### config.mk
export PLATFORM = asap7
export DESIGN_NAME = mcu_bus_controller
export DESIGN_NICKNAME = d
export VERILOG_FILES = /design/src/rtl/mcu_bus_controller.sv
export SDC_FILE = /design/constraint.sdc
export NUM_CORES = 1
export LEC_CHECK = 0
export BUFFER_PORTS_ARGS = -buffer_cell BUFx2_ASAP7_75t_R
export CAP_MARGIN = 30
export CELL_PAD_IN_SITES_DETAIL_PLACEMENT = 2
export CELL_PAD_IN_SITES_GLOBAL_PLACEMENT = 2
export CORE_MARGIN = 1.2
export CORE_UTILIZATION = 47
export CORNER = BC
export DETAILED_ROUTE_END_ITERATION = 6
export GPL_TIMING_DRIVEN = 0
export HOLD_SLACK_MARGIN = 15.0
export PLACE_DENSITY = 0.89
export SLEW_MARGIN = 20
export SYNTH_ARGS = -nofsm -noshare
export SYNTH_HDL_FRONTEND = slang
export SYNTH_SLANG_ARGS = --single-unit
### constraint.sdc
# times in ps, capacitances in fF
create_clock -name clk -period 680 [get_ports clk]
set_input_delay 102 -clock clk [delete_from_list [all_inputs] [get_ports clk]]
set_output_delay 102 -clock clk [all_outputs]
set_load 2 [all_outputs]
### src/rtl/mcu_bus_controller.sv
// Data-side MCU bus controller: handshaked access to a wait-stated RAM, input ports and output
// registers. Define MCU_INPUT_SYNC_EN to put two-flop synchronizers on mcu_input/kb_input.
module mcu_bus_controller #(
  parameter int unsigned              BUS_WIDTH   = 8,
  parameter int unsigned              DM_DEPTH    = 128,
  parameter logic [BUS_WIDTH-1:0]     IO_BASE     = 8'hF0,
  parameter int unsigned              NUM_OUT     = 2,
  parameter int unsigned              WAIT_STATES = 1
) (
  input  logic                         clk,
  input  logic                         rst,
  input  logic                         cpu_req,
  input  logic                         cpu_mw,
  input  logic [BUS_WIDTH-1:0]         cpu_addr,
  input  logic [BUS_WIDTH-1:0]         cpu_wdata,
  output logic [BUS_WIDTH-1:0]         cpu_rdata,
  output logic                         cpu_ack,
  output logic                         bus_err,
  input  logic [BUS_WIDTH-1:0]         mcu_input,
  input  logic [BUS_WIDTH-1:0]         kb_input,
  output logic [NUM_OUT*BUS_WIDTH-1:0] out_ports
);

  localparam int unsigned          RAM_AW  = (DM_DEPTH > 1) ? $clog2(DM_DEPTH) : 1;
  localparam logic [BUS_WIDTH-1:0] DM_TOP  = BUS_WIDTH'(DM_DEPTH);
  localparam logic [BUS_WIDTH-1:0] ADDR_IN = {BUS_WIDTH{1'b1}};
  localparam logic [BUS_WIDTH-1:0] ADDR_KB = {{(BUS_WIDTH-1){1'b1}}, 1'b0};

  typedef enum logic [1:0] {StIdle, StRamWait, StResp} state_e;

  state_e               state_q, state_d;
  logic [3:0]           cnt_q, cnt_d;
  logic [BUS_WIDTH-1:0] addr_q, wdata_q, rdata_q, rd_data, acc_addr;
  logic                 mw_q, acc_mw, acc_ram, cap, load_rd;
  logic [BUS_WIDTH-1:0] out_q [NUM_OUT];
  logic [NUM_OUT-1:0]   out_hit_q;
  logic                 ram_q, unmapped_q;
  logic [BUS_WIDTH-1:0] mem [DM_DEPTH];
  logic [BUS_WIDTH-1:0] in_s, kb_s;

`ifdef MCU_INPUT_SYNC_EN
  logic [BUS_WIDTH-1:0] in_s1, in_s2, kb_s1, kb_s2;

  always_ff @(posedge clk or posedge rst) begin
    if (rst) begin
      in_s1 <= '0;
      in_s2 <= '0;
      kb_s1 <= '0;
      kb_s2 <= '0;
    end else begin
      in_s1 <= mcu_input;
      in_s2 <= in_s1;
      kb_s1 <= kb_input;
      kb_s2 <= kb_s1;
    end
  end

  assign in_s = in_s2;
  assign kb_s = kb_s2;
`else
  assign in_s = mcu_input;
  assign kb_s = kb_input;
`endif

  // In IDLE the request fields are not captured yet, so decode straight from the bus.
  assign acc_addr = (state_q == StIdle) ? cpu_addr : addr_q;
  assign acc_mw   = (state_q == StIdle) ? cpu_mw : mw_q;
  assign acc_ram  = acc_addr < DM_TOP;

  always_comb begin
    out_hit_q = '0;
    for (int k = 0; k < NUM_OUT; k++) begin
      if (addr_q == IO_BASE + BUS_WIDTH'(k)) out_hit_q[k] = 1'b1;
    end
    ram_q      = addr_q < DM_TOP;
    unmapped_q = !ram_q && (out_hit_q == '0) && (addr_q != ADDR_IN) && (addr_q != ADDR_KB);
  end

  always_comb begin
    rd_data = '0;
    if (acc_ram) begin
      rd_data = mem[acc_addr[RAM_AW-1:0]];
    end else if (acc_addr == ADDR_IN) begin
      rd_data = in_s;
    end else if (acc_addr == ADDR_KB) begin
      rd_data = kb_s;
    end else begin
      for (int k = 0; k < NUM_OUT; k++) begin
        if (acc_addr == IO_BASE + BUS_WIDTH'(k)) rd_data = out_q[k];
      end
    end
  end

  always_comb begin
    state_d = state_q;
    cnt_d   = cnt_q;
    cap     = 1'b0;
    load_rd = 1'b0;
    unique case (state_q)
      StIdle: begin
        if (cpu_req) begin
          cap = 1'b1;
          if (acc_ram && WAIT_STATES > 0) begin
            state_d = StRamWait;
            cnt_d   = 4'(WAIT_STATES);
          end else begin
            state_d = StResp;
            load_rd = 1'b1;
          end
        end
      end
      StRamWait: begin
        if (cnt_q <= 4'd1) begin
          state_d = StResp;
          load_rd = 1'b1;
        end else begin
          cnt_d = cnt_q - 4'd1;
        end
      end
      StResp:  state_d = StIdle;
      default: state_d = StIdle;
    endcase
  end

  always_ff @(posedge clk or posedge rst) begin
    if (rst) begin
      state_q <= StIdle;
      cnt_q   <= '0;
      addr_q  <= '0;
      wdata_q <= '0;
      mw_q    <= 1'b0;
      rdata_q <= '0;
      for (int k = 0; k < NUM_OUT; k++) out_q[k] <= '0;
    end else begin
      state_q <= state_d;
      cnt_q   <= cnt_d;
      if (cap) begin
        addr_q  <= cpu_addr;
        wdata_q <= cpu_wdata;
        mw_q    <= cpu_mw;
      end
      // Read data is registered on the edge entering RESP so it lines up with cpu_ack.
      if (load_rd && !acc_mw) rdata_q <= rd_data;
      if (state_q == StResp && mw_q) begin
        for (int k = 0; k < NUM_OUT; k++) begin
          if (out_hit_q[k]) out_q[k] <= wdata_q;
        end
      end
    end
  end

  always_ff @(posedge clk) begin
    if (state_q == StResp && mw_q && ram_q) mem[addr_q[RAM_AW-1:0]] <= wdata_q;
  end

  always_comb begin
    out_ports = '0;
    for (int k = 0; k < NUM_OUT; k++) out_ports[k*BUS_WIDTH +: BUS_WIDTH] = out_q[k];
  end

  assign cpu_ack   = (state_q == StResp);
  assign bus_err   = cpu_ack && unmapped_q;
  assign cpu_rdata = rdata_q;

endmodule

### asap7_excerpts/config.mk
# Excerpt of asap7/config.mk
# The design's config.mk overrides what is set with ?=.
export DONT_USE_CELLS          = *x1p*_ASAP7* *xp*_ASAP7*
export DONT_USE_CELLS          += SDF* ICG*
export MIN_ROUTING_LAYER       ?= M2
export MIN_CLK_ROUTING_LAYER   ?= M4
export MAX_ROUTING_LAYER       ?= M7
### asap7_excerpts/tech.lef
# Excerpt of asap7/lef/asap7_tech_1x_201209.lef
LAYER M2
  TYPE ROUTING ;
  DIRECTION HORIZONTAL ;
  WIDTH 0.018 ;
  PITCH 0.045 0.036 ;
END M2
LAYER M3
  TYPE ROUTING ;
  DIRECTION VERTICAL ;
  PITCH 0.036 ;
  WIDTH 0.018 ;
END M3
LAYER M4
  TYPE ROUTING ;
  DIRECTION HORIZONTAL ;
  PITCH 0.048 ;
  WIDTH 0.024 ;
END M4
LAYER M5
  TYPE ROUTING ;
  DIRECTION VERTICAL ;
  PITCH 0.048 ;
  WIDTH 0.024 ;
END M5
LAYER M6
  TYPE ROUTING ;
  DIRECTION HORIZONTAL ;
  PITCH 0.064 ;
  WIDTH 0.032 ;
END M6
LAYER M7
  TYPE ROUTING ;
  DIRECTION VERTICAL ;
  PITCH 0.064 ;
  WIDTH 0.032 ;
  TYPE ROUTING ;
  DIRECTION VERTICAL ;
END M7
# Excerpt of asap7/lef/asap7sc7p5t_28_R_1x_220121a.lef
SITE asap7sc7p5t
  CLASS CORE ;
  SIZE 0.054 BY 0.270 ;
END asap7sc7p5t
### asap7_excerpts/setRC.tcl
# Excerpt of asap7/setRC.tcl
# kohm/um and fF/um, for estimates until the routed wires are extracted.
set_layer_rc -layer M2 -resistance 4.62311E-02 -capacitance 1.84542E-01
set_layer_rc -layer M3 -resistance 3.63251E-02 -capacitance 1.53955E-01
set_layer_rc -layer M4 -resistance 2.03083E-02 -capacitance 1.89434E-01
set_layer_rc -layer M5 -resistance 1.93005E-02 -capacitance 1.71593E-01
set_layer_rc -layer M6 -resistance 1.18619E-02 -capacitance 1.76146E-01
set_layer_rc -layer M7 -resistance 1.25311E-02 -capacitance 1.47030E-01
set_wire_rc -signal -resistance 3.23151E-02 -capacitance 1.73323E-01
set_wire_rc -clock -resistance 5.13971E-02 -capacitance 1.44549E-01
### asap7_excerpts/cells.lib
/* Parts of the Liberty data used for synthesis and timing (excerpt, values as in the source). It
   holds, for a selection of cell families, the type with the most total area after synthesis (run
   1). It also covers part of the worst setup path after synthesis (run 1). Delay tables are given
   for some arcs of that path, cut to the rows and columns near its slews and loads. Where several
   tables fit an arc's edges, the slowest sets its delay; tables that set no delay on this path are
   left out. Further tables are examples, with their first few index points only. Units and nominal
   conditions, the same in each file, are given once. Other cells, attributes and tables are
   omitted. */
/* asap7/lib/NLDM/asap7sc7p5t_AO_RVT_FF_nldm_211120.lib.gz */
library (asap7sc7p5t_AO_RVT_FF_nldm_211120) {
  delay_model : table_lookup;
  capacitive_load_unit (1,ff);
  leakage_power_unit : "1pW";
  time_unit : "1ps";
  voltage_unit : "1V";
  nom_temperature : 0;
  nom_voltage : 0.77;
  operating_conditions (PVT_0P77V_0C) {
    process : 1;
    temperature : 0;
    voltage : 0.77;
  }
  cell (AOI21x1_ASAP7_75t_R) {
    area : 0.11664;
    leakage_power () {
      value : 80.7926;
    }
    pin (Y) {
      direction : output;
      function : "(!A1 * !B) + (!A2 * !B)";
    }
    pin (A1) {
      direction : input;
      capacitance : 1.23979;
    }
    pin (A2) {
      direction : input;
      capacitance : 1.08977;
    }
    pin (B) {
      direction : input;
      capacitance : 1.24162;
    }
  }
}
/* asap7/lib/NLDM/asap7sc7p5t_INVBUF_RVT_FF_nldm_220122.lib.gz */
library (asap7sc7p5t_INVBUF_RVT_FF_nldm_211120) {
  lu_table_template (delay_template_7x7_x1) {
    variable_1 : input_net_transition;
    variable_2 : total_output_net_capacitance;
  }
  cell (BUFx2_ASAP7_75t_R) {
    area : 0.0729;
    pin (Y) {
      direction : output;
      function : "A";
      timing () {
        related_pin : "A";
        timing_sense : positive_unate;
        timing_type : combinational;
        cell_fall (delay_template_7x7_x1) {
          index_1 ("10, 20, 40");
          index_2 ("2.88, 5.76, 11.52");
          values ( \
            "17.2451, 21.0313, 27.9712", \
            "20.3794, 24.1683, 31.066", \
            "25.2633, 29.1814, 36.1697" \
          );
        }
      }
    }
    pin (A) {
      direction : input;
      capacitance : 0.577042;
    }
  }
  cell (BUFx6f_ASAP7_75t_R) {
    area : 0.1458;
    pin (Y) {
      direction : output;
      function : "A";
      timing () {
        related_pin : "A";
        timing_sense : positive_unate;
        timing_type : combinational;
        cell_fall (delay_template_7x7_x1) {
          index_1 ("5, 10, 20");
          index_2 ("5.76, 11.52");
          values ( \
            "13.293, 16.0337", \
            "14.9841, 17.745", \
            "18.0847, 20.795" \
          );
        }
      }
    }
    pin (A) {
      direction : input;
      capacitance : 1.33316;
    }
  }
}
/* asap7/lib/NLDM/asap7sc7p5t_OA_RVT_FF_nldm_211120.lib.gz */
library (asap7sc7p5t_OA_RVT_FF_nldm_211120) {
  lu_table_template (delay_template_7x7_x1) {
    variable_1 : input_net_transition;
    variable_2 : total_output_net_capacitance;
  }
  cell (OA211x2_ASAP7_75t_R) {
    area : 0.11664;
    pin (Y) {
      direction : output;
      function : "(A1 * B * C) + (A2 * B * C)";
      timing () {
        related_pin : "B";
        timing_sense : positive_unate;
        timing_type : combinational;
        when : "(A1 * A2 * C)";
        cell_fall (delay_template_7x7_x1) {
          index_1 ("5, 10");
          index_2 ("1.44, 2.88");
          values ( \
            "25.5709, 28.4498", \
            "27.1545, 30.0301" \
          );
        }
      }
    }
    pin (A1) {
      direction : input;
      capacitance : 0.541166;
    }
    pin (A2) {
      direction : input;
      capacitance : 0.570419;
    }
    pin (B) {
      direction : input;
      capacitance : 0.437017;
    }
    pin (C) {
      direction : input;
      capacitance : 0.447261;
    }
  }
}
/* asap7/lib/NLDM/asap7sc7p5t_SIMPLE_RVT_FF_nldm_211120.lib.gz */
library (asap7sc7p5t_SIMPLE_RVT_FF_nldm_250407) {
  lu_table_template (delay_template_7x7) {
    variable_1 : input_net_transition;
    variable_2 : total_output_net_capacitance;
  }
  cell (AND2x2_ASAP7_75t_R) {
    area : 0.08748;
    pin (Y) {
      direction : output;
      function : "(A * B)";
      timing () {
        related_pin : "A";
        timing_sense : positive_unate;
        timing_type : combinational;
        cell_fall (delay_template_7x7) {
          index_1 ("5, 10, 20");
          index_2 ("1.44, 2.88");
          values ( \
            "14.7889, 17.0451", \
            "16.4898, 18.7461", \
            "19.8157, 22.0731" \
          );
        }
      }
    }
    pin (A) {
      direction : input;
      capacitance : 0.565527;
    }
    pin (B) {
      direction : input;
      capacitance : 0.577011;
    }
  }
  cell (AND3x1_ASAP7_75t_R) {
    area : 0.08748;
    cell_leakage_power : 64.4823;
    leakage_power () {
      value : 64.4823;
    }
    pin (Y) {
      direction : output;
      function : "(A * B * C)";
    }
    pin (A) {
      direction : input;
      capacitance : 0.653322;
    }
    pin (B) {
      direction : input;
      capacitance : 0.612447;
    }
    pin (C) {
      direction : input;
      capacitance : 0.645417;
    }
  }
  cell (OR4x1_ASAP7_75t_R) {
    area : 0.10206;
    pin (Y) {
      direction : output;
      function : "(A) + (B) + (C) + (D)";
      timing () {
        related_pin : "C";
        timing_sense : positive_unate;
        timing_type : combinational;
        cell_fall (delay_template_7x7) {
          index_1 ("5, 10");
          index_2 ("0.72, 1.44");
          values ( \
            "25.011, 27.8934", \
            "25.9044, 28.7735" \
          );
        }
      }
    }
    pin (A) {
      direction : input;
      capacitance : 0.65693;
    }
    pin (B) {
      direction : input;
      capacitance : 0.613645;
    }
    pin (C) {
      direction : input;
      capacitance : 0.612334;
    }
    pin (D) {
      direction : input;
      capacitance : 0.630443;
    }
  }
  cell (OR5x1_ASAP7_75t_R) {
    area : 0.11664;
    pin (Y) {
      direction : output;
      function : "(A) + (B) + (C) + (D) + (E)";
      timing () {
        related_pin : "C";
        timing_sense : positive_unate;
        timing_type : combinational;
        cell_fall (delay_template_7x7) {
          index_1 ("5, 10");
          index_2 ("0.72, 1.44, 2.88");
          values ( \
            "29.7342, 32.9143, 38.0693", \
            "30.6795, 33.8577, 39.0094" \
          );
        }
      }
    }
    pin (A) {
      direction : input;
      capacitance : 0.56734;
    }
    pin (B) {
      direction : input;
      capacitance : 0.522478;
    }
    pin (C) {
      direction : input;
      capacitance : 0.520474;
    }
    pin (D) {
      direction : input;
      capacitance : 0.52088;
    }
    pin (E) {
      direction : input;
      capacitance : 0.561649;
    }
  }
}
/* asap7/lib/NLDM/asap7sc7p5t_SEQ_RVT_FF_nldm_220123.lib */
library (asap7sc7p5t_SEQ_RVT_FF_nldm_220123) {
  power_lut_template (passive_power_template_7x1) {
    variable_1 : input_transition_time;
  }
  cell (DFFHQNx1_ASAP7_75t_R) {
    area : 0.2916;
    leakage_power () {
      value : 150.698;
    }
    pin (QN) {
      direction : output;
      function : "IQN";
    }
    pin (CLK) {
      direction : input;
      capacitance : 0.52201;
      internal_power () {
        when : "(!D * !QN)";
        fall_power (passive_power_template_7x1) {
          index_1 ("5, 10, 20");
          values ( \
            "0.729938, 0.724046, 0.718802" \
          );
        }
      }
    }
    pin (D) {
      direction : input;
      capacitance : 0.62135;
    }
    ff (IQN,IQNN) {
      clocked_on : "CLK";
      next_state : "!D";
    }
  }
}
==> After elaboration in Yosys (flattened, before gate mapping) <==
Memories as Yosys holds them, arrays and structs flattened.
Cells that the tools add are included.
W data, S select, Z words.
{ "classes": {"order_cmp": 3, "add_sub_neg": 1, "reduce_logical": 16, "mux": 25, "eq_ne": 14} }
{ "op_table": {"columns": ["op", "n"], "rows": [
  ["$eq A8 B8 Y1 const B", 6],
  ["$mux W8", 6],
  ["$lt A8 B8 Y1 const B", 2],
  ["$ne A8 B8 Y1 const B", 2],
  ["$mux W4", 3],
  ["$mux W1", 10],
  ["$ne A2 B2 Y1 const B", 4],
  ["$pmux W4 S2", 1],
  ["$logic_and A1 B1 Y1", 7],
  ["$mux W2", 3],
  ["$reduce_and A2 Y1", 3],
  ["$le A4 B1 Y1 const B", 1],
  ["$logic_not A2 Y1", 2],
  ["$pmux W2 S2", 1],
  ["$reduce_and A4 Y1", 1],
  ["$sub A4 B1 Y4 const B", 1],
  ["$eq A2 B1 Y1 const B", 1],
  ["$eq A2 B2 Y1 const B", 1],
  ["$logic_not A1 Y1", 2],
  ["$pmux W1 S2", 1],
  ["$reduce_bool A2 Y1", 1]
]} }
{ "word_totals": {"n_memories": 1, "ramBits": 1024, "register_bits": 47} }
{ "memory_table": {"columns": ["memory", "words", "width", "read_ports", "rd_ports_with_merged_regs", "write_ports", "line_no", "rtl"], "rows": [
  ["mem", 128, 8, 1, 0, 1, "38", "logic [BUS_WIDTH-1:0] mem [DM_DEPTH];"]
]} }

==> Longest topological paths before layout <==
Gate-level depths: netlist (run 1).
{ "logic_depth": {"depth_word": 8, "mapped_depth": 14, "mapped_depth_nobuf": 9} }

==> Worst setup path after synthesis (run 1) <==
No wires, ideal clock.
{ "synth_timing": {"path_kind": "input to register", "startpoint": "input cpu_addr[0]", "endpoint": "register rdata_q[2], in the netlist cpu_rdata[2]", "required_ps": 674.1, "arrival_ps": 317.7, "setup_slack_ps": 356.4, "setup_time_ps": 5.9, "stages": 10, "path_cell_list": "OR2x2 -> BUFx6f -> AND2x2 -> BUFx3 -> BUFx2 -> OA211x2 -> OR5x1 -> OA211x2 -> OR4x1 -> OA211x2"} }
{ "synth_between": {"elab_chain_len": 7} }
{ "synth_lines": {"columns": ["item", "line_no", "rtl"], "rows": [
  ["start: declaration", "14", "input logic [BUS_WIDTH-1:0] cpu_addr,"],
  ["$mux W8 *", "66", "assign acc_addr = (state_q == StIdle) ? cpu_addr : addr_q;"],
  ["parallel branches: the longest is 6 deep, another holds $lt A8 B8 Y1", null, null],
  ["end signal: assignment", "143", "if (load_rd && !acc_mw) rdata_q <= rd_data;"],
  ["end: declaration", "33", "logic [BUS_WIDTH-1:0] addr_q, wdata_q, rdata_q, rd_data, acc_addr;"]
]} }
Every way passes the cells marked *.
A chain may end at the register's enable or synchronous reset.

==> Worst setup path after layout (run 1) <==
{ "layout_timing": {"startpoint": "register state_q[0]", "endpoint": "register rdata_q[2], in the netlist cpu_rdata[2]"} }
{ "layout_between": {"elab_chain_len": 8} }
{ "layout_lines": {"columns": ["item", "line_no", "rtl"], "rows": [
  ["start: declaration", "31", "state_e state_q, state_d;"],
  ["start signal: assignment", "127", "state_q <= StIdle;"],
  ["start signal: assignment", "135", "state_q <= state_d;"],
  ["parallel branches: the longest is 8 deep, another holds $lt A8 B8 Y1", null, null]
]} }
Several ways; the timed one is not identified.

==> Cells and area after synthesis (run 1), for the excerpt's cell types <==
{ "synth_cell_usage": {"columns": ["cell", "n", "total_area_um2"], "rows": [
  ["DFFHQNx1", 1024, 298.598],
  ["AND3x1", 1267, 110.837],
  ["AOI21x1", 937, 109.292],
  ["BUFx2", 564, 41.116],
  ["OA211x2", 58, 6.765],
  ["AND2x2", 41, 3.587],
  ["OR4x1", 17, 1.735],
  ["BUFx6f", 3, 0.437],
  ["OR5x1", 2, 0.233],
  ["other types (34)", 1691, 185.895],
  ["all cells", 5604, 758.495]
]} }

==> Cell delays on the worst setup path before layout (run 1) <==
No wires, ideal clock.
{ "synth_launch": {"path_kind": "input to register", "port_arrival_ps": 102.0} }
{ "synth_path_arcs": {"columns": ["cell", "arc", "edge_in_out", "input_transition_ps", "fanout", "load_cap_fF", "arc_delay_ps", "t_out_ps"], "rows": [
  ["OR2x2", "A to Y", "fall to fall", 0.0, 1, 1.33, 15.2, 117.2],
  ["BUFx6f", "A to Y", "fall to fall", 8.1, 7, 5.99, 14.4, 131.7],
  ["AND2x2", "A to Y", "fall to fall", 8.5, 3, 1.84, 16.6, 148.3],
  ["BUFx3", "A to Y", "fall to fall", 8.4, 10, 6.27, 18.0, 166.3],
  ["BUFx2", "A to Y", "fall to fall", 13.6, 10, 6.22, 22.7, 189.0],
  ["OA211x2", "A2 to Y", "fall to fall", 18.4, 1, 0.52, 24.4, 213.4],
  ["OR5x1", "C to Y", "fall to fall", 8.9, 1, 0.43, 29.2, 242.6],
  ["OA211x2", "B to Y", "fall to fall", 9.7, 1, 0.61, 25.4, 268.0],
  ["OR4x1", "C to Y", "fall to fall", 9.2, 1, 0.43, 24.6, 292.6],
  ["OA211x2", "B to Y", "fall to fall", 8.7, 1, 0.62, 25.1, 317.7]
]} }
{ "synth_path_end": {"arrival_ps": 317.7, "required_ps": 674.1, "setup_slack_ps": 356.4} }

==> results of run 1 <==
-- critical path: stages, from the launching register on --
cell and delay (ps):
DFFASRHQNx1_ASAP7_75t_R 43, BUFx6f_ASAP7_75t_R 17, NAND2x2_ASAP7_75t_R 16, BUFx12f_ASAP7_75t_R 23, AND2x2_ASAP7_75t_R 23, OR4x1_ASAP7_75t_R 40
BUFx2_ASAP7_75t_R 44, BUFx2_ASAP7_75t_R 51, OA221x2_ASAP7_75t_R 39, OA221x2_ASAP7_75t_R 28, AOI211x1_ASAP7_75t_R 33, OR3x1_ASAP7_75t_R 20
OA211x2_ASAP7_75t_R 19
-- cell usage in the layout (no fill, tap or decap), types with 7 or more instances in the layout --
| master | count |
|---|---|
| AO32x1_ASAP7_75t_R | 7 |
| AND4x1_ASAP7_75t_R | 14 |
| TIEHIx1_ASAP7_75t_R | 47 |
| AOI22x1_ASAP7_75t_R | 7 |
| OR3x1_ASAP7_75t_R | 52 |
| OR4x1_ASAP7_75t_R | 17 |
| AOI21x1_ASAP7_75t_R | 937 |
| OAI22x1_ASAP7_75t_R | 15 |
| AO221x1_ASAP7_75t_R | 49 |
| BUFx16f_ASAP7_75t_R | 52 |
| AOI211x1_ASAP7_75t_R | 72 |
| DFFASRHQNx1_ASAP7_75t_R | 47 |
| OA33x2_ASAP7_75t_R | 15 |
| OAI21x1_ASAP7_75t_R | 50 |
| INVx1_ASAP7_75t_R | 77 |
| BUFx4f_ASAP7_75t_R | 11 |
| OA21x2_ASAP7_75t_R | 271 |
| OA22x2_ASAP7_75t_R | 61 |
| NAND2x1_ASAP7_75t_R | 399 |
| AOI221x1_ASAP7_75t_R | 10 |
| NOR2x1_ASAP7_75t_R | 16 |
| BUFx3_ASAP7_75t_R | 18 |
| BUFx2_ASAP7_75t_R | 633 |
| AND3x1_ASAP7_75t_R | 1267 |
| OA211x2_ASAP7_75t_R | 58 |
| DFFHQNx1_ASAP7_75t_R | 1024 |
| BUFx12_ASAP7_75t_R | 15 |
| AO33x2_ASAP7_75t_R | 29 |
| AO21x1_ASAP7_75t_R | 434 |
| AND2x2_ASAP7_75t_R | 41 |
| OA221x2_ASAP7_75t_R | 15 |
-- sequential cells by signal (all words and copies together), names as in the netlist --
name	flops
addr_q	8
mem	1024
cpu_rdata	8
mw_q	1
wdata_q	8
state_q	2
out_ports	16
cnt_q	4
-- per-layer routing --
layer	track usage	wire length, microns	vias to the layer above
M7	0	6	-
M6	0	95	4
M5	0.115	3030	90
M4	0.159	7660	1416
M3	0.453	16600	7836
M2	0.462	10300	37700
M1	-	-	20400
-- cell usage after synthesis (5+ instances only) --
cell type,n
OA21x2_ASAP7_75t_R,271
AO32x1_ASAP7_75t_R,7
NAND2x2_ASAP7_75t_R,5
AND4x1_ASAP7_75t_R,14
AOI22x1_ASAP7_75t_R,7
AOI221x1_ASAP7_75t_R,10
NAND2x1_ASAP7_75t_R,399
AO221x1_ASAP7_75t_R,49
AO21x1_ASAP7_75t_R,434
DFFASRHQNx1_ASAP7_75t_R,47
AO33x2_ASAP7_75t_R,29
OA221x2_ASAP7_75t_R,15
AND2x2_ASAP7_75t_R,41
AOI211x1_ASAP7_75t_R,72
AND3x1_ASAP7_75t_R,1267
OA33x2_ASAP7_75t_R,15
AOI21x1_ASAP7_75t_R,937
BUFx3_ASAP7_75t_R,18
OAI22x1_ASAP7_75t_R,15
OR3x1_ASAP7_75t_R,52
BUFx2_ASAP7_75t_R,564
OR4x1_ASAP7_75t_R,17
OA211x2_ASAP7_75t_R,58
OA22x2_ASAP7_75t_R,61
INVx1_ASAP7_75t_R,78
DFFHQNx1_ASAP7_75t_R,1024
OAI21x1_ASAP7_75t_R,50
NOR2x1_ASAP7_75t_R,16
-- cell families (layout without fill, tap and decap cells) --
group,after synthesis,in the layout,share of synthesized area
other,1,47,0.0000577
flip-flops,1071,1071,0.417
buffers and inverters,666,832,0.0620
AND/OR/NAND/NOR,1825,1825,0.212
AO/OA/AOI/OAI,2040,2040,0.308
XOR/XNOR,1,1,0.000211
-- report_power, final --
part	internal, mW	leakage (nW)	switching, mW
logic	1.26	381	3.29
registers	2.59	132	0.125
clock network	1.05	25.4	0.922
-- cell type report --
type,instances,area (sq um),share of cell area
tie cells,47,2.06,0.00256
multi-input cells,3866,395,0.493
plain buffers,588,43.6,0.0544
clock buffers,96,25.1,0.0313
flip-flops and latches,1071,316,0.395
well taps,371,10.8,0.0135
clock inverters,9,0.860,0.00107
repair buffers,61,4.58,0.00571
inverters,78,3.43,0.00427
-- final timing paths --
| kind | startpoint | endpoint | slack, ps |
|---|---|---|---|
| min in group asynchronous | rst | out_ports[8]$_DFFE_PP0P_ | 42 |
| setup / recovery | state_q[0]$_DFFE_PP0P_ | cpu_rdata[2]$_DFFE_PP0P_ | 241 |
| hold / removal | cpu_wdata[1] | wdata_q[1]$_DFFE_PP0P_ | 21 |
| max in group asynchronous | rst | addr_q[4]$_DFFE_PP0P_ | 583 |
| hold reg to reg | mem[83][4]$_DFFE_PP_ | mem[83][4]$_DFFE_PP_ | 36 |
| setup reg to reg | state_q[0]$_DFFE_PP0P_ | cpu_rdata[2]$_DFFE_PP0P_ | 241 |
-- through the flow --
| stage | cell area, sq um | total power [mW] | util | instances | worst slack (ps) |
|---|---|---|---|---|---|
| 4_1_cts | 802 | 8.92 | 0.500 | 6187 | 260 |
| 3_3_place_gp | 776 | 7.03 | 0.484 | 6081 | 236 |
| 5_1_grt | 802 | 9.12 | 0.500 | 6187 | 254 |
| 2_1_floorplan | 761 | 5.45 | - | 5650 | 356 |
| 6_report | 802 | 9.24 | 0.500 | 6187 | 241 |
| 3_5_place_dp | 776 | 7.06 | 0.484 | 6082 | 237 |
==> insert_results.sql, run 1 <==
INSERT INTO impl_metrics (metric_group, metric, value, unit) VALUES
('sta', 'slew_violations', '0', ''),
('sta', 'timing_worst_slew_pin_value', '202', 'ps'),
('sta', 'worst_clock_skew', '12.3', 'ps'),
('sta', 'timing_hold_violations_final', '0', ''),
('detailed_routing', 'vias_per_cell', '10.9', ''),
('sta', 'timing.final.crit_period', '439', 'ps'),
('logic_synthesis', 'netlist_top_cells_area', 'DFFHQNx1_ASAP7_75t_R 39%, AND3x1_ASAP7_75t_R 15%, AOI21x1_ASAP7_75t_R 14%', ''),
('floorplan', 'cell_row_count', '148', ''),
('min_path', 'holdCritPathClass', 'input pin to flip-flop', ''),
('detailed_routing', 'routed-via-count', '67500', ''),
('clocking', 'root_buffer', 'BUFx8_ASAP7_75t_R', ''),
('sta', 'max-slew-margin-rel', '0.370', ''),
('placed_design', 'port_buffers', '60', ''),
('status', 'outcome', 'finished, final reports clean', ''),
('power_and_ir_drop', 'power_density', '11500', 'nW/um^2'),
('logic_synthesis', 'synth-main-ff-cell', 'DFFHQNx1_ASAP7_75t_R', ''),
('logic_synthesis', 'synthesis.instances', '5604', ''),
('worst_setup_path', 'worst_path_arrival', '514', 'ps'),
('floorplan', 'placeableCoreArea', '1600', 'sq um'),
('cells_and_area', 'fillerInstances', '10100', ''),
('clocking', 'post_cts_resized', '0', ''),
('clocking', 'clock-sinks', '1071', ''),
('sta', 'final_min_period_over_clock_period', '0.646', ''),
('power_and_ir_drop', 'p_leak', '538', 'nW'),
('floorplan', 'dieHeight', '42.6', 'microns'),
('cells_and_area', 'post_route_cells_drive_above_1_share', '0.218', ''),
('worst_setup_path', 'critPathKind', 'flip-flop to flip-flop', ''),
('detailed_routing', 'routed_wire_length_per_instance', '6.10', 'microns'),
('cells_and_area', 'num_antenna_cells', '0', ''),
('power_and_ir_drop', 'worst_ir_drop_vdd', '5.19', 'mV'),
('clocking', 'clk_pin_slew', '21', 'ps'),
('detailed_routing', 'route.antenna.remaining_nets', '0', ''),
('global_route', 'groute.usage.overall', '0.240', ''),
('cells_and_area', 'final_net_count', '5805', ''),
('logic_synthesis', 'synthesis.area', '758', 'sq um'),
('detailed_routing', 'detailedRoute.firstIterationViolations', '1781', ''),
('logic_synthesis', 'ys_seq_area_frac', '0.417', ''),
('placed_design', 'place_hpwl', '26.0', 'mm'),
('cells_and_area', 'areaGrowthSynthToFinish', '5.71', '%'),
('sta', 'hold-worst-slack', '21.4', 'ps'),
('clocking', 'cts_hold_buf', '0', ''),
('sta', 'setup_viol', '0', ''),
('clocking', 'deepest_clock_path_buffer_count', '3', ''),
('worst_setup_path', 'maximum_fanout_count_along_the_critical_path', '10', ''),
('worst_setup_path', 'worst_setup_end_kind', 'flip-flop', ''),
('min_path', 'hold_path_depth', '2', ''),
('logic_synthesis', 'async_flop_share', '0.0439', ''),
('detailed_routing', 'postRouteWirelength', '37.8', 'mm'),
('floorplan', 'initial_core_util', '0.473', ''),
('clocking', 'numCtsBuffers', '56', ''),
('floorplan', 'die_width', '42.6', 'microns'),
('logic_synthesis', 'synthesis.yosys.warnings', '1', ''),
('logic_synthesis', 'synth_seq_cells', '1071', ''),
('worst_setup_path', 'worst-endpoint-required', '754', 'ps'),
('run', 'max-cap-violations', '0', ''),
('detailed_routing', 'dr.pass1.iters', '5', ''),
('logic_synthesis', 'synth.distinct_cells', '43', ''),
('clocking', 'post_cts.repair.setup_buffers', '0', ''),
('clocking', 'clk_latency', '95', 'ps'),
('placed_design', 'gp_congestion', '0.734', ''),
('logic_synthesis', 'synth_area_per_cell', '0.135', 'sq um'),
('global_route', 'grt_pass1_wl', '47.9', 'mm'),
('global_route', 'grt_pass1_vias', '55800', ''),
('sta', 'finalSetupTns', '0', 'ps'),
('logic_synthesis', 'synthDominantCellAreaShare', '0.394', ''),
('clocking', 'htree_num_levels', '2', ''),
('logic_synthesis', 'post-synth-top-area-cell', 'DFFHQNx1_ASAP7_75t_R', ''),
('worst_setup_path', 'worst_setup_path_start_kind', 'flip-flop', ''),
('sta', 'rsz0062_at_grt', 'false', ''),
('detailed_routing', 'drc', '0', ''),
('global_route', 'gr-total-overflow', '0', ''),
('worst_setup_path', 'ff2ff_path_depth', '12', ''),
('clocking', 'tritoncts_clock_tree', 'built', ''),
('floorplan', 'pin_count', '62', ''),
('global_route', 'largest_net_degree_at_the_start_of_global_routing', '48', ''),
('sta', 'timing.fmax', '2.28', 'GHz'),
('floorplan', 'design.die.area', '1810', 'sq um');
No activity file was read; power rests on OpenSTA's default activity.
==> inputs of run 2 (changes only) <==
- ABC_AREA: unset -> 1
- CORE_UTILIZATION: 47 -> 43
- PLACE_DENSITY: 0.89 -> 0.84
- clock period: 680 -> 450 ps (I/O delays scaled with it)
==> insert_results.sql, run 2 <==
INSERT INTO impl_metrics (metric_group, metric, value, unit) VALUES
('global_route', 'groute.usage.overall', '0.185', ''),
('run', 'max-cap-violations', '0', ''),
('sta', 'rsz0062_at_grt', 'false', ''),
('logic_synthesis', 'synthMostInstantiatedCell', 'NOR2x1_ASAP7_75t_R', ''),
('logic_synthesis', 'synthesis.instances', '6033', ''),
('placed_design', 'place_hpwl', '22.4', 'mm'),
('placed_design', 'placed_cell_area', '791', 'sq um'),
('cells_and_area', 'post_layout_nonfiller_instances', '6731', ''),
('clocking', 'root_buffer', 'BUFx8_ASAP7_75t_R', ''),
('floorplan', 'placeableCoreArea', '1780', 'sq um'),
('worst_setup_path', 'worst-endpoint-required', '522', 'ps'),
('logic_synthesis', 'post-synth-top-area-cell', 'DFFHQNx1_ASAP7_75t_R', ''),
('clocking', 'post_cts.repair.setup_buffers', '0', ''),
('global_route', 'grt_pass1_vias', '53800', ''),
('clocking', 'clk_pin_slew', '21', 'ps'),
('cells_and_area', 'final_net_count', '6327', ''),
('floorplan', 'design.die.area', '2010', 'sq um'),
('worst_setup_path', 'maximum_fanout_count_along_the_critical_path', '10', ''),
('clocking', 'clk_latency', '92', 'ps'),
('cells_and_area', 'fin_util', '0.461', ''),
('floorplan', 'dieHeight', '44.8', 'microns'),
('sta', 'worst_clock_skew', '14.0', 'ps'),
('clocking', 'tritoncts_clock_tree', 'built', ''),
('cells_and_area', 'post_route_cells_drive_above_1_share', '0.136', ''),
('detailed_routing', 'm4_wirelength', '4.61', 'mm'),
('sta', 'slew_violations', '0', ''),
('logic_synthesis', 'synth_common_cells', '1,702 x NOR2x1_ASAP7_75t_R, 1,151 x AO21x1_ASAP7_75t_R, 1,024 x DFFHQNx1_ASAP7_75t_R, 487 x AOI21x1_ASAP7_75t_R, 450 x BUFx2_ASAP7_75t_R', ''),
('detailed_routing', 'route.layer.m2.wl', '10.9', 'mm'),
('logic_synthesis', 'synth_xor_area_frac', '0', ''),
('status', 'outcome', 'finished, final reports clean', ''),
('detailed_routing', 'drc', '0', ''),
('detailed_routing', 'wl_m3', '15.1', 'mm'),
('sta', 'timing.final.crit_period', '413', 'ps'),
('worst_setup_path', 'worst_setup_path_start_kind', 'flip-flop', ''),
('logic_synthesis', 'synth_compound_gate_area_share', '0.288', ''),
('cells_and_area', 'areaGrowthSynthToFinish', '6.44', '%'),
('logic_synthesis', 'async_flop_share', '0.0439', ''),
('power_and_ir_drop', 'p_leak', '489', 'nW'),
('placed_design', 'port_buffers', '61', ''),
('cells_and_area', 'most-common-layout-cells', '1,702 x NOR2x1_ASAP7_75t_R, 1,151 x AO21x1_ASAP7_75t_R, 1,024 x DFFHQNx1_ASAP7_75t_R, 610 x BUFx2_ASAP7_75t_R, 487 x AOI21x1_ASAP7_75t_R', ''),
('logic_synthesis', 'synthesis.yosys.warnings', '1', ''),
('detailed_routing', 'route.antenna.remaining_nets', '0', ''),
('cells_and_area', 'largest_register_ff_count', '1024', ''),
('logic_synthesis', 'synth_area_per_cell', '0.128', 'sq um'),
('detailed_routing', 'routed_wire_length_per_instance', '4.78', 'microns'),
('sta', 'timing.fmax', '2.42', 'GHz'),
('sta', 'finalSetupTns', '0', 'ps'),
('detailed_routing', 'vias_per_cell', '9.20', ''),
('worst_setup_path', 'worst_setup_end_kind', 'flip-flop', ''),
('cells_and_area', 'fillerInstances', '11200', ''),
('min_path', 'holdCritPathClass', 'input pin to flip-flop', ''),
('logic_synthesis', 'synthDominantCellAreaShare', '0.386', ''),
('sta', 'timing_hold_violations_final', '0', ''),
('logic_synthesis', 'synth-main-ff-cell', 'DFFHQNx1_ASAP7_75t_R', ''),
('sta', 'timing_worst_slew_pin_value', '187', 'ps'),
('detailed_routing', 'detailedRoute.firstIterationViolations', '1117', ''),
('detailed_routing', 'postRouteWirelength', '32.1', 'mm'),
('placed_design', 'gp_congestion', '0.673', ''),
('worst_setup_path', 'critPathKind', 'flip-flop to flip-flop', ''),
('clocking', 'htree_num_levels', '2', ''),
('global_route', 'gr-total-overflow', '0', ''),
('sta', 'hold-worst-slack', '26.7', 'ps'),
('sta', 'final_min_period_over_clock_period', '0.918', ''),
('logic_synthesis', 'largest_family_of_logic_cells_by_synthesized_area', 'compound AO/OA/AOI/OAI gates', ''),
('logic_synthesis', 'ys_seq_area_frac', '0.409', ''),
('clocking', 'clock-sinks', '1071', ''),
('logic_synthesis', 'synth.distinct_cells', '27', ''),
('worst_setup_path', 'worst_path_arrival', '485', 'ps'),
('power_and_ir_drop', 'worst_ir_drop_vdd', '11.7', 'mV'),
('sta', 'max-slew-margin-rel', '0.415', ''),
('floorplan', 'cell_row_count', '156', ''),
('power_and_ir_drop', 'power_density', '26300', 'nW/um^2'),
('detailed_routing', 'dr.pass1.iters', '4', ''),
('logic_synthesis', 'synth_seq_cells', '1071', ''),
('clocking', 'numCtsBuffers', '58', ''),
('logic_synthesis', 'netlist_top_cells_area', 'DFFHQNx1_ASAP7_75t_R 39%, NOR2x1_ASAP7_75t_R 19%, AO21x1_ASAP7_75t_R 13%', ''),
('floorplan', 'initial_core_util', '0.434', ''),
('logic_synthesis', 'post_synth_and_or_nand_nor_area_fraction', '0.241', ''),
('floorplan', 'pin_count', '62', ''),
('sta', 'setup_viol', '0', ''),
('floorplan', 'die_width', '44.8', 'microns'),
('detailed_routing', 'routed-via-count', '61900', ''),
('clocking', 'deepest_clock_path_buffer_count', '3', ''),
('cells_and_area', 'stdcell_area', '823', 'sq um'),
('global_route', 'largest_net_degree_at_the_start_of_global_routing', '48', ''),
('cells_and_area', 'mostFrequentLayoutCell', 'NOR2x1_ASAP7_75t_R', ''),
('logic_synthesis', 'synth_fa_ha_area_frac', '0', ''),
('cells_and_area', 'num_antenna_cells', '0', ''),
('global_route', 'grt_pass1_wl', '42.0', 'mm'),
('logic_synthesis', 'synthesis.area', '773', 'sq um'),
('placed_design', 'placed_cells_incl_taps', '6531', '');
[run 2: timing repair]
action	4_1_cts	5_1_grt
hold buffers	91	0
endpoints found under the hold margin	75	0
gates resized for setup	0	0
[run 2: kinds of logic (layout without fill, tap and decap cells)]
group | Yosys count | after routing
DFF | 1071 | 1071
buffers and inverters | 714 | 975
other | 1 | 47
and+or+nand+nor | 2069 | 2069
AOI/OAI and AO/OA | 2178 | 2178
[run 2: final cells by class]
| cell class | instances | area [sq um] | share of cell area |
|---|---|---|---|
| Buffer | 505 | 38.1 | 0.0463 |
| Clock buffer | 88 | 23.0 | 0.0279 |
| Clock inverter | 21 | 2.29 | 0.00278 |
| Inverter | 209 | 9.21 | 0.0112 |
| Multi-Input combinational cell | 4247 | 409 | 0.497 |
| Sequential cell | 1071 | 316 | 0.384 |
| Tap cell | 391 | 11.4 | 0.0139 |
| Tie cell | 47 | 2.06 | 0.00250 |
| Timing Repair Buffer | 152 | 11.1 | 0.0135 |
[run 2: power breakdown]
part           total, mW  switching (mW)  internal [mW]
Clock               2.89            1.41           1.47
Sequential          5.37           0.578           4.79
Combinational       13.4            9.21           4.16
Total               21.6            11.2           10.4
[run 2: layer usage]
layer,up-vias,track usage,part of all wire
M7,-,0.00228,0.0015
M6,13,0.00101,0.0030
M5,41,0.0503,0.043
M4,700,0.0866,0.14
M3,5064,0.369,0.47
M2,35800,0.398,0.34
M1,20300,-,-
[run 2: stage by stage]
step                total power, mW  setup slack, ps
floorplan                      14.7              172
global placement               18.1             73.1
detailed placement             18.3             70.7
CTS                            21.1             44.3
global route                   21.7             38.3
finish                         21.6             36.8
[run 2: final timing paths]
path / startpoint / end / slack [ps] / cells past startpoint
max: addr_q[0]$_DFFE_PP0P_ / cpu_rdata[5]$_DFFE_PP0P_ / 37 / 16
min: cpu_addr[3] / addr_q[3]$_DFFE_PP0P_ / 27 / 5
max reg2reg: addr_q[0]$_DFFE_PP0P_ / cpu_rdata[5]$_DFFE_PP0P_ / 37 / 16
min reg2reg: cnt_q[0]$_DFFE_PP0P_ / cnt_q[0]$_DFFE_PP0P_ / 44 / 1
max in group asynchronous: rst / state_q[0]$_DFFE_PP0P_ / 369 / 4
min in group asynchronous: rst / wdata_q[0]$_DFFE_PP0P_ / 30 / 4
[run 2: critical path: stages (launching register included)]
cell                     delay, ps
DFFASRHQNx1_ASAP7_75t_R         41
BUFx2_ASAP7_75t_R               27
AOI21x1_ASAP7_75t_R             14
INVx1_ASAP7_75t_R               15
BUFx2_ASAP7_75t_R               27
BUFx2_ASAP7_75t_R               34
BUFx2_ASAP7_75t_R               49
AOI21x1_ASAP7_75t_R             20
OAI21x1_ASAP7_75t_R             10
AOI21x1_ASAP7_75t_R             19
NOR3x1_ASAP7_75t_R              23
AOI21x1_ASAP7_75t_R             16
AOI21x1_ASAP7_75t_R             15
NAND2x1_ASAP7_75t_R             17
NAND2x1_ASAP7_75t_R             14
AOI21x1_ASAP7_75t_R             11
BUFx2_ASAP7_75t_R               14
==> inputs of run 3 (changes only) <==
- CORE_UTILIZATION: 43 -> 40
- PLACE_DENSITY: 0.84 -> 0.79
==> insert_results.sql, run 3 (synthesized netlist as in run 2, its figures left out) <==
INSERT INTO impl_metrics (metric_group, metric, value, unit) VALUES
('status', 'outcome', 'finished, final reports clean', ''),
('detailed_routing', 'routed-via-count', '61800', ''),
('floorplan', 'cell_row_count', '162', ''),
('cells_and_area', 'multi_input_area', '409', 'sq um'),
('sta', 'final_min_period_over_clock_period', '0.893', ''),
('worst_setup_path', 'worst_setup_path_start_kind', 'flip-flop', ''),
('worst_setup_path', 'worst_path_arrival', '466', 'ps'),
('clocking', 'root_buffer', 'BUFx16f_ASAP7_75t_R', ''),
('cells_and_area', 'fillerInstances', '11800', ''),
('global_route', 'gr-total-overflow', '0', ''),
('min_path', 'holdCritPathClass', 'input pin to async pin', ''),
('global_route', 'grt_pass1_vias', '52600', ''),
('detailed_routing', 'vias_per_cell', '9.19', ''),
('detailed_routing', 'drc', '0', ''),
('cells_and_area', 'largest_register_ff_count', '1024', ''),
('floorplan', 'placeableCoreArea', '1920', 'sq um'),
('clocking', 'htree_num_levels', '2', ''),
('clocking', 'clk_pin_slew', '15', 'ps'),
('cells_and_area', 'mostFrequentLayoutCell', 'NOR2x1_ASAP7_75t_R', ''),
('sta', 'max-slew-margin-rel', '0.481', ''),
('worst_setup_path', 'worst-endpoint-required', '514', 'ps'),
('worst_setup_path', 'maximum_fanout_count_along_the_critical_path', '10', ''),
('floorplan', 'initial_core_util', '0.403', ''),
('placed_design', 'port_buffers', '61', ''),
('sta', 'finalSetupTns', '0', 'ps'),
('floorplan', 'dieHeight', '46.4', 'microns'),
('worst_setup_path', 'critPathKind', 'flip-flop to flip-flop', ''),
('floorplan', 'pin_count', '62', ''),
('floorplan', 'die_width', '46.4', 'microns'),
('detailed_routing', 'dr.pass1.iters', '4', ''),
('sta', 'slew_violations', '0', ''),
('cells_and_area', 'post_route_cells_drive_above_1_share', '0.133', ''),
('cells_and_area', 'final_net_count', '6305', ''),
('clocking', 'numCtsBuffers', '58', ''),
('global_route', 'groute.usage.overall', '0.174', ''),
('detailed_routing', 'routed_wire_length_per_instance', '4.83', 'microns'),
('placed_design', 'gp_congestion', '0.676', ''),
('clocking', 'clock-sinks', '1071', ''),
('sta', 'timing.fmax', '2.49', 'GHz'),
('global_route', 'largest_net_degree_at_the_start_of_global_routing', '48', ''),
('cells_and_area', 'most-common-layout-cells', '1,702 x NOR2x1_ASAP7_75t_R, 1,151 x AO21x1_ASAP7_75t_R, 1,024 x DFFHQNx1_ASAP7_75t_R, 586 x BUFx2_ASAP7_75t_R, 487 x AOI21x1_ASAP7_75t_R', ''),
('sta', 'timing_hold_violations_final', '0', ''),
('clocking', 'clk_latency', '84', 'ps'),
('power_and_ir_drop', 'p_leak', '497', 'nW'),
('sta', 'setup_viol', '0', ''),
('detailed_routing', 'route.antenna.remaining_nets', '0', ''),
('cells_and_area', 'areaGrowthSynthToFinish', '7.36', '%'),
('clocking', 'deepest_clock_path_buffer_count', '3', ''),
('detailed_routing', 'postRouteWirelength', '32.5', 'mm'),
('power_and_ir_drop', 'worst_ir_drop_vdd', '13.5', 'mV'),
('worst_setup_path', 'worst_setup_end_kind', 'flip-flop', ''),
('placed_design', 'place_hpwl', '22.7', 'mm'),
('cells_and_area', 'regArea', '316', 'sq um'),
('sta', 'worst_clock_skew', '11.2', 'ps'),
('global_route', 'grt_pass1_wl', '42.1', 'mm'),
('run', 'max-cap-violations', '0', ''),
('clocking', 'tritoncts_clock_tree', 'built', ''),
('detailed_routing', 'detailedRoute.firstIterationViolations', '1096', ''),
('cells_and_area', 'num_antenna_cells', '0', ''),
('floorplan', 'design.die.area', '2150', 'sq um'),
('power_and_ir_drop', 'power_density', '26900', 'nW/um^2'),
('placed_design', 'placed_cell_area', '791', 'sq um'),
('sta', 'timing.final.crit_period', '402', 'ps'),
('sta', 'timing_worst_slew_pin_value', '166', 'ps'),
('cells_and_area', 'stdcell_area', '830', 'sq um'),
('clocking', 'post_cts_resized', '0', ''),
('sta', 'rsz0062_at_grt', 'false', '');
## run 3: cell count changes in the layout (fill, tap and decap cells not counted), sizes merged
| cell | before | now |
|---|---|---|
| INV | 229 | 230 |
| BUF | 745 | 721 |
| CKINVDC | 1 | 2 |
## run 3: report_power, final
group / internal (mW) / switching, mW / leakage, nW
clock network: 2.11 / 1.44 / 33.5
registers: 4.79 / 0.571 / 134
logic: 4.17 / 9.27 / 329
total: 11.1 / 11.3 / 497
## run 3: repair_timing
item                      in CTS  in global routing
hold buffers                  69                  0
hold endpoints to repair      59                  0
setup buffers                  0                  0
## run 3: final cells by class
cell class	instances	area share
timing repair buffer	130	0.0114
clock buffer	86	0.0374
buffer	505	0.0459
sequential	1071	0.381
clock inverter	23	0.00304
tie	47	0.00248
tap	406	0.0143
multi-input combinational	4247	0.493
inverter	209	0.0111
## run 3: final timing paths
kind | from | endpoint | slack (ps) | depth (start not counted)
worst min-delay path | rst | addr_q[4]$_DFFE_PP0P_ | 27 | 3
min in group clk | cpu_wdata[7] | wdata_q[7]$_DFFE_PP0P_ | 32 | 5
worst min register to register | cnt_q[0]$_DFFE_PP0P_ | cnt_q[0]$_DFFE_PP0P_ | 43 | 1
max in group asynchronous | rst | out_ports[7]$_DFFE_PP0P_ | 377 | 3
worst max-delay path | state_q[0]$_DFFE_PP0P_ | cpu_rdata[7]$_DFFE_PP0P_ | 48 | 15
worst max register to register | state_q[0]$_DFFE_PP0P_ | cpu_rdata[7]$_DFFE_PP0P_ | 48 | 15
## run 3: critical path, stage by stage, from the launching register on
cell and delay [ps]:
DFFASRHQNx1_ASAP7_75t_R 40, BUFx3_ASAP7_75t_R 23, NAND2x2_ASAP7_75t_R 11, BUFx6f_ASAP7_75t_R 19, NOR2x1_ASAP7_75t_R 11, AOI21x1_ASAP7_75t_R 18, NOR2x1_ASAP7_75t_R 32, INVx2_ASAP7_75t_R 36
BUFx4f_ASAP7_75t_R 38, AOI21x1_ASAP7_75t_R 28, NOR2x1_ASAP7_75t_R 17, NAND3x1_ASAP7_75t_R 21, AOI21x1_ASAP7_75t_R 18, NAND2x1_ASAP7_75t_R 20, NAND2x1_ASAP7_75t_R 13, AOI21x1_ASAP7_75t_R 11
## run 3: through the flow
step / total power, mW / hold WS, ps / cells / setup WS [ps] / util
2_1_floorplan: 14.7 / 41.0 / 6079 / 172 / -
3_3_place_gp: 18.3 / 42.6 / 6546 / 69.8 / 0.412
3_5_place_dp: 18.4 / 43.0 / 6546 / 66.7 / 0.412
4_1_cts: 21.8 / 17.2 / 6724 / 52.1 / 0.432
5_1_grt: 22.5 / 24.6 / 6724 / 54.1 / 0.432
6_report: 22.3 / 27.4 / 6724 / 48.0 / 0.432
## run 3: metal layers
metal  vias to the layer above  GRT usage  wire [microns]
M2                       36100      0.382           11500
M7                           -          0               1
M4                         587     0.0797            4470
M1                       20300          -               -
M3                        4800      0.351           15300
M5                          33     0.0385            1130
M6                           2    0.00120              42
